==> config.mk <==
export PLATFORM = asap7
export DESIGN_NAME = adder_stim_gen
export DESIGN_NICKNAME = d
export VERILOG_FILES = /design/src/rtl/adder_stim_gen.sv
export SDC_FILE = /design/constraint.sdc
export NUM_CORES = 1
export LEC_CHECK = 0
export ABC_AREA = 0
export BUFFER_PORTS_ARGS = -buffer_cell BUFx2_ASAP7_75t_R
export CAP_MARGIN = 15
export CORE_MARGIN = 3
export CORE_UTILIZATION = 45
export CORNER = BC
export CTS_BUF_LIST = BUFx8_ASAP7_75t_R
export DETAILED_ROUTE_END_ITERATION = 6
export GPL_TIMING_DRIVEN = 0
export HOLD_SLACK_MARGIN = 10.0
export PLACE_DENSITY = 0.68
export SYNTH_ARGS = -nofsm -noshare
export SYNTH_HDL_FRONTEND = slang
export SYNTH_SLANG_ARGS = --single-unit
==> constraint.sdc <==
# times in ps, capacitances in fF
create_clock -name clk -period 710 [get_ports clk]
set_clock_uncertainty 15 [all_clocks]
set_input_delay 142 -clock clk [delete_from_list [all_inputs] [get_ports clk]]
set_output_delay 142 -clock clk [all_outputs]
set_load 0.5 [all_outputs]
==> src/rtl/adder_stim_gen.sv <==
// rtl/adder_stim_gen.sv - operand-pair stimulus generator for adder self-test
//
// Feeds an adder under test and its reference adder with {A,B} operand pairs.
// Two run modes:
//   exhaustive - walks every pair 0 .. 2^(2*WIDTH)-1 (B inner, A outer)
//   random     - emits num_vec pairs taken from a seeded 32-bit Galois LFSR
// Vectors leave through a valid/ready handshake so a downstream compare
// stage can stall the stream.
//
// Ports:
//   clk        rising-edge clock
//   reset      synchronous, active-high reset
//   start      one-cycle run request, honoured only in IDLE
//   mode       0 = exhaustive, 1 = random (latched on accepted start)
//   seed       LFSR seed, 0 is replaced by 1 (latched on accepted start)
//   num_vec    random-mode vector count (latched on accepted start)
//   a_out      operand A
//   b_out      operand B
//   vec_valid  a_out/b_out hold a valid vector
//   vec_ready  consumer accepts the current vector
//   busy       high in RUN and DONE
//   done       one-cycle pulse after the last transfer
//   vec_count  transfers in the current/last run

module adder_stim_gen #(
  parameter int WIDTH = 8
) (
  input  logic             clk,
  input  logic             reset,
  input  logic             start,
  input  logic             mode,
  input  logic [31:0]      seed,
  input  logic [31:0]      num_vec,
  output logic [WIDTH-1:0] a_out,
  output logic [WIDTH-1:0] b_out,
  output logic             vec_valid,
  input  logic             vec_ready,
  output logic             busy,
  output logic             done,
  output logic [31:0]      vec_count
);

  localparam int CW = 2 * WIDTH;
  localparam logic [31:0]   LFSR_POLY = 32'h8020_0003;
  localparam logic [CW-1:0] CNT_MAX   = '1;

  typedef enum logic [1:0] {
    S_IDLE,
    S_RUN,
    S_DONE
  } state_t;

  state_t         state;
  state_t         state_nxt;

  logic           mode_q;
  logic [31:0]    num_q;
  logic [31:0]    lfsr;
  logic [CW-1:0]  cnt;
  logic [31:0]    count_q;

  logic           accept;
  logic           xfer;
  logic           last_xfer;
  logic [31:0]    seed_eff;

  // Right-shift Galois step; a non-zero state can never step to zero.
  function automatic logic [31:0] lfsr_step(input logic [31:0] v);
    if (v[0]) begin
      return (v >> 1) ^ LFSR_POLY;
    end
    return v >> 1;
  endfunction

  // An all-zero seed would lock the LFSR, so it is forced to 1.
  assign seed_eff = (seed == 32'd0) ? 32'd1 : seed;

  // Next-state and handshake decode
  always_comb begin
    state_nxt = state;
    accept    = 1'b0;
    xfer      = (state == S_RUN) && vec_ready;
    last_xfer = 1'b0;

    if (mode_q) begin
      last_xfer = xfer && ((count_q + 32'd1) == num_q);
    end else begin
      last_xfer = xfer && (cnt == CNT_MAX);
    end

    case (state)
      S_IDLE: begin
        if (start) begin
          accept = 1'b1;
          if (mode && (num_vec == 32'd0)) begin
            state_nxt = S_DONE;
          end else begin
            state_nxt = S_RUN;
          end
        end
      end
      S_RUN: begin
        if (last_xfer) begin
          state_nxt = S_DONE;
        end
      end
      S_DONE: begin
        // start arriving with the done pulse is deliberately dropped
        state_nxt = S_IDLE;
      end
      default: begin
        state_nxt = S_IDLE;
      end
    endcase
  end

  // State register and datapath
  always_ff @(posedge clk) begin
    if (reset) begin
      state   <= S_IDLE;
      mode_q  <= 1'b0;
      num_q   <= 32'd0;
      lfsr    <= 32'd1;
      cnt     <= '0;
      count_q <= 32'd0;
    end else begin
      state <= state_nxt;
      if (accept) begin
        mode_q  <= mode;
        num_q   <= num_vec;
        lfsr    <= seed_eff;
        cnt     <= '0;
        count_q <= 32'd0;
      end else if (xfer) begin
        // vec_count wraps to 0 on the final exhaustive transfer when
        // WIDTH=16; the exhaustive counter also wraps, but the FSM leaves
        // RUN on that same edge so the wrapped pair is never presented.
        count_q <= count_q + 32'd1;
        if (mode_q) begin
          lfsr <= lfsr_step(lfsr);
        end else begin
          cnt <= cnt + CW'(1);
        end
      end
    end
  end

  // Outputs; operands read as zero whenever no vector is offered
  always_comb begin
    vec_valid = (state == S_RUN);
    busy      = (state != S_IDLE);
    done      = (state == S_DONE);
    vec_count = count_q;
    a_out     = '0;
    b_out     = '0;
    if (vec_valid) begin
      if (mode_q) begin
        a_out = lfsr[WIDTH-1:0];
        b_out = lfsr[CW-1:WIDTH];
      end else begin
        a_out = cnt[CW-1:WIDTH];
        b_out = cnt[WIDTH-1:0];
      end
    end
  end

endmodule

==> run_results.csv <==
group,metric,value,unit
timing,hold_viol_final,0,
route,avgViaCountPerCell,7.62,
setup_path,crit_path_start_kind,"flip-flop",
cts,clock_tree.root_cell,"BUFx8",
synth,syn-num-nets,896,
route,drtIter0Drc,227,
worst_hold_path,min_path_type,"flip-flop to flip-flop",
synth,synth_xor_area_share,6.74,%
setup_path,arrival,214,ps
timing,finalCriticalPeriod,371,ps
synth,synthArstFlopShare,0,%
timing,period_share,52.2,%
cts,cts_hold_buffers,0,
cts,h-tree-depth,4,
place,dp_hpwl,2240,microns
outcome,status,"completed",
cts,clock_path_buffers,2,
timing,grt_setup_unrepaired,"no",
route,finalWirelength,2820,microns
cts,clkLatencyLatePin,47,ps
timing,setup_viol,0,
setup_path,worstSetupEndpointType,"primary output",
timing,slew_headroom,81.4,%
global_route,track_usage,7.53,%
place,place.gp.congestion,0.602,
floorplanning,die_area,444,sq um
synth,synth_compound_area_share,21.3,%
route,ant_nets,0,
synth,syn_area,102,sq um
synth,synth_ff_type,"DFFHQNx1",
cts,clk_pin_slew,12,ps
synth,ys_seq_elements,115,
place,port_buffers,119,
final_layout,fin_util,54.1,%
synth,syn_inst,827,
floorplanning,core_area,219,sq um
flow_run,cap_viol_max_count,0,
pwr,leakagePower,78.0,nW
timing,fin_hold_ws,34.2,ps
cts,cts_tree,"done",
floorplanning,io_pins,120,
synth,syn_avg_cell_area,0.124,sq um
synth,seq_area_frac_synth,32.8,%
timing,setup_tns,0,ps
global_route,grt_pass1_wl,4120,microns
synth,synth_comb_area_leader,"simple AND/OR/NAND/NOR gates",
floorplanning,die_h,21.1,microns
timing,fmax,2.70,GHz
route,remaining_drc_errors,0,
setup_path,path_class,"flip-flop to primary output",
global_route,grt_max_degree,17,
synth,ys_types,33,
synth,synthAdderAreaFrac,0,%
final_layout,instances_no_fill,1086,
cts,post_cts_resized,0,
synth,yosys.area_share.simple,31.3,%
synth,ys_warn_count,1,
final_layout,final_nets,1034,
timing,drv_slew,0,
route,vias,8271,
floorplanning,initial_core_util,46.8,%
global_route,grt_overflow,0,
setup_path,path_max_fanout,10,
final_layout,drive_gt1_share,43.8,%
route,drt-wirelength-per-cell,2.60,microns
final_layout,areaGrowthSynthToFinish,15.7,%
timing,finalWorstSetupSlack,339,ps
floorplanning,die-width,21.1,microns
pwr,power.density,5390,mW/mm^2
cts,cts_buffers,17,
place,post-place-ws,315,ps
route,drtPass1Iterations,4,
timing,worst_pin_slew,59.7,ps
global_route,grt_pass1_vias,7412,
final_layout,insertedDiodeCount,0,
setup_path,worstPathRequired,553,ps
place,placedCellCount,1054,
pwr,peakVddDrop,0.00227,V
cts,post-cts-setup-buffers,0,
final_layout,fillers,1306,
setup_path,worstRegToRegCells,9,
cts,cts_sinks,115,
worst_hold_path,holdPathStages,2,
floorplanning,row_count,54,
state kept, by name (all words and copies together), names as in the netlist:
register   count
vec_count     32
state          2
cnt           16
lfsr          32
num_q         32
mode_q         1
per-layer routing:
layer	part of all wire (%)	wire length, microns	global-route usage, %
M4	12	338	2.91
M3	43	1210	13.4
M7	0	0	0
M5	6.5	183	3.46
M6	0	0	0
M2	39	1090	17.2
placed cells by master, fill, tap and decap left out, drive strengths merged, types with 2 or more instances in the layout:
cell      n
OR4      35
OAI21    20
DFFHQN  115
INV      94
AO22      3
OR2      23
OR5      16
AND5      7
OA211    95
AND3     32
NAND2    97
AND2     46
AOI21     3
OA31      4
AO31      2
OA21      5
OR3      53
XOR2     12
NAND3     5
NOR2     14
AO21     45
AOI221    2
NOR3      7
AOI22     3
AND4      7
XNOR2    31
BUF     196
AO221     3
cell usage after synthesis, types with 23 or more instances:
library cell | number | area (sq um)
OR3x1 | 53 | 4.64
AND3x1 | 32 | 2.80
INVx1 | 80 | 3.50
DFFHQNx1 | 115 | 33.5
NAND2x1 | 97 | 8.49
AND2x2 | 46 | 4.02
OA211x2 | 95 | 11.1
OR4x1 | 35 | 3.57
XNOR2x2 | 31 | 4.97
AO21x1 | 45 | 3.94
OR2x2 | 23 | 2.01
BUFx2 | 54 | 3.94
critical path, stage by stage, from the launching register on:
cell and delay [ps]:
DFFHQNx1 35, BUFx2 22, INVx1 12, AND2x2 24, BUFx2 25, OA211x2 29
BUFx2 15
through the flow:
step                total power (W)  cell area, sq um
finish                     0.000638               118
global placement           0.000411               114
global route               0.000654               118
CTS                        0.000639               118
detailed placement         0.000411               114
floorplan                  0.000382               102
logic make-up (layout without fill, tap and decap cells):
group,after synthesis,after routing
AND/OR/NAND/NOR,342,342
AO/OA/AOI/OAI,188,188
flip-flops,115,115
buffers and inverters,139,290
XOR/XNOR,43,43
power by group:
part           internal (W)  total (W)  switching [W]
combinational     0.0000689   0.000128      0.0000590
sequential         0.000264   0.000277      0.0000122
clock              0.000124   0.000233       0.000110
final timing paths:
path,from,end,slack (ps)
worst max-delay path,state[0],a_out[6],339
worst min-delay path,cnt[0],cnt[0],34
worst max register to register,vec_count[2],state[0],394
worst min register to register,cnt[0],cnt[0],34
layout make-up:
type,count,area (sq um),area share [%]
Buffer,59,4.55,3.84
Clock buffer,18,3.15,2.66
Clock inverter,14,1.08,0.911
Inverter,80,3.50,2.96
Multi-Input combinational cell,573,60.8,51.3
Sequential cell,115,33.5,28.3
Tap cell,108,3.15,2.66
Timing Repair Buffer,119,8.68,7.33
Note: power is estimated with default switching activity, not from simulation.
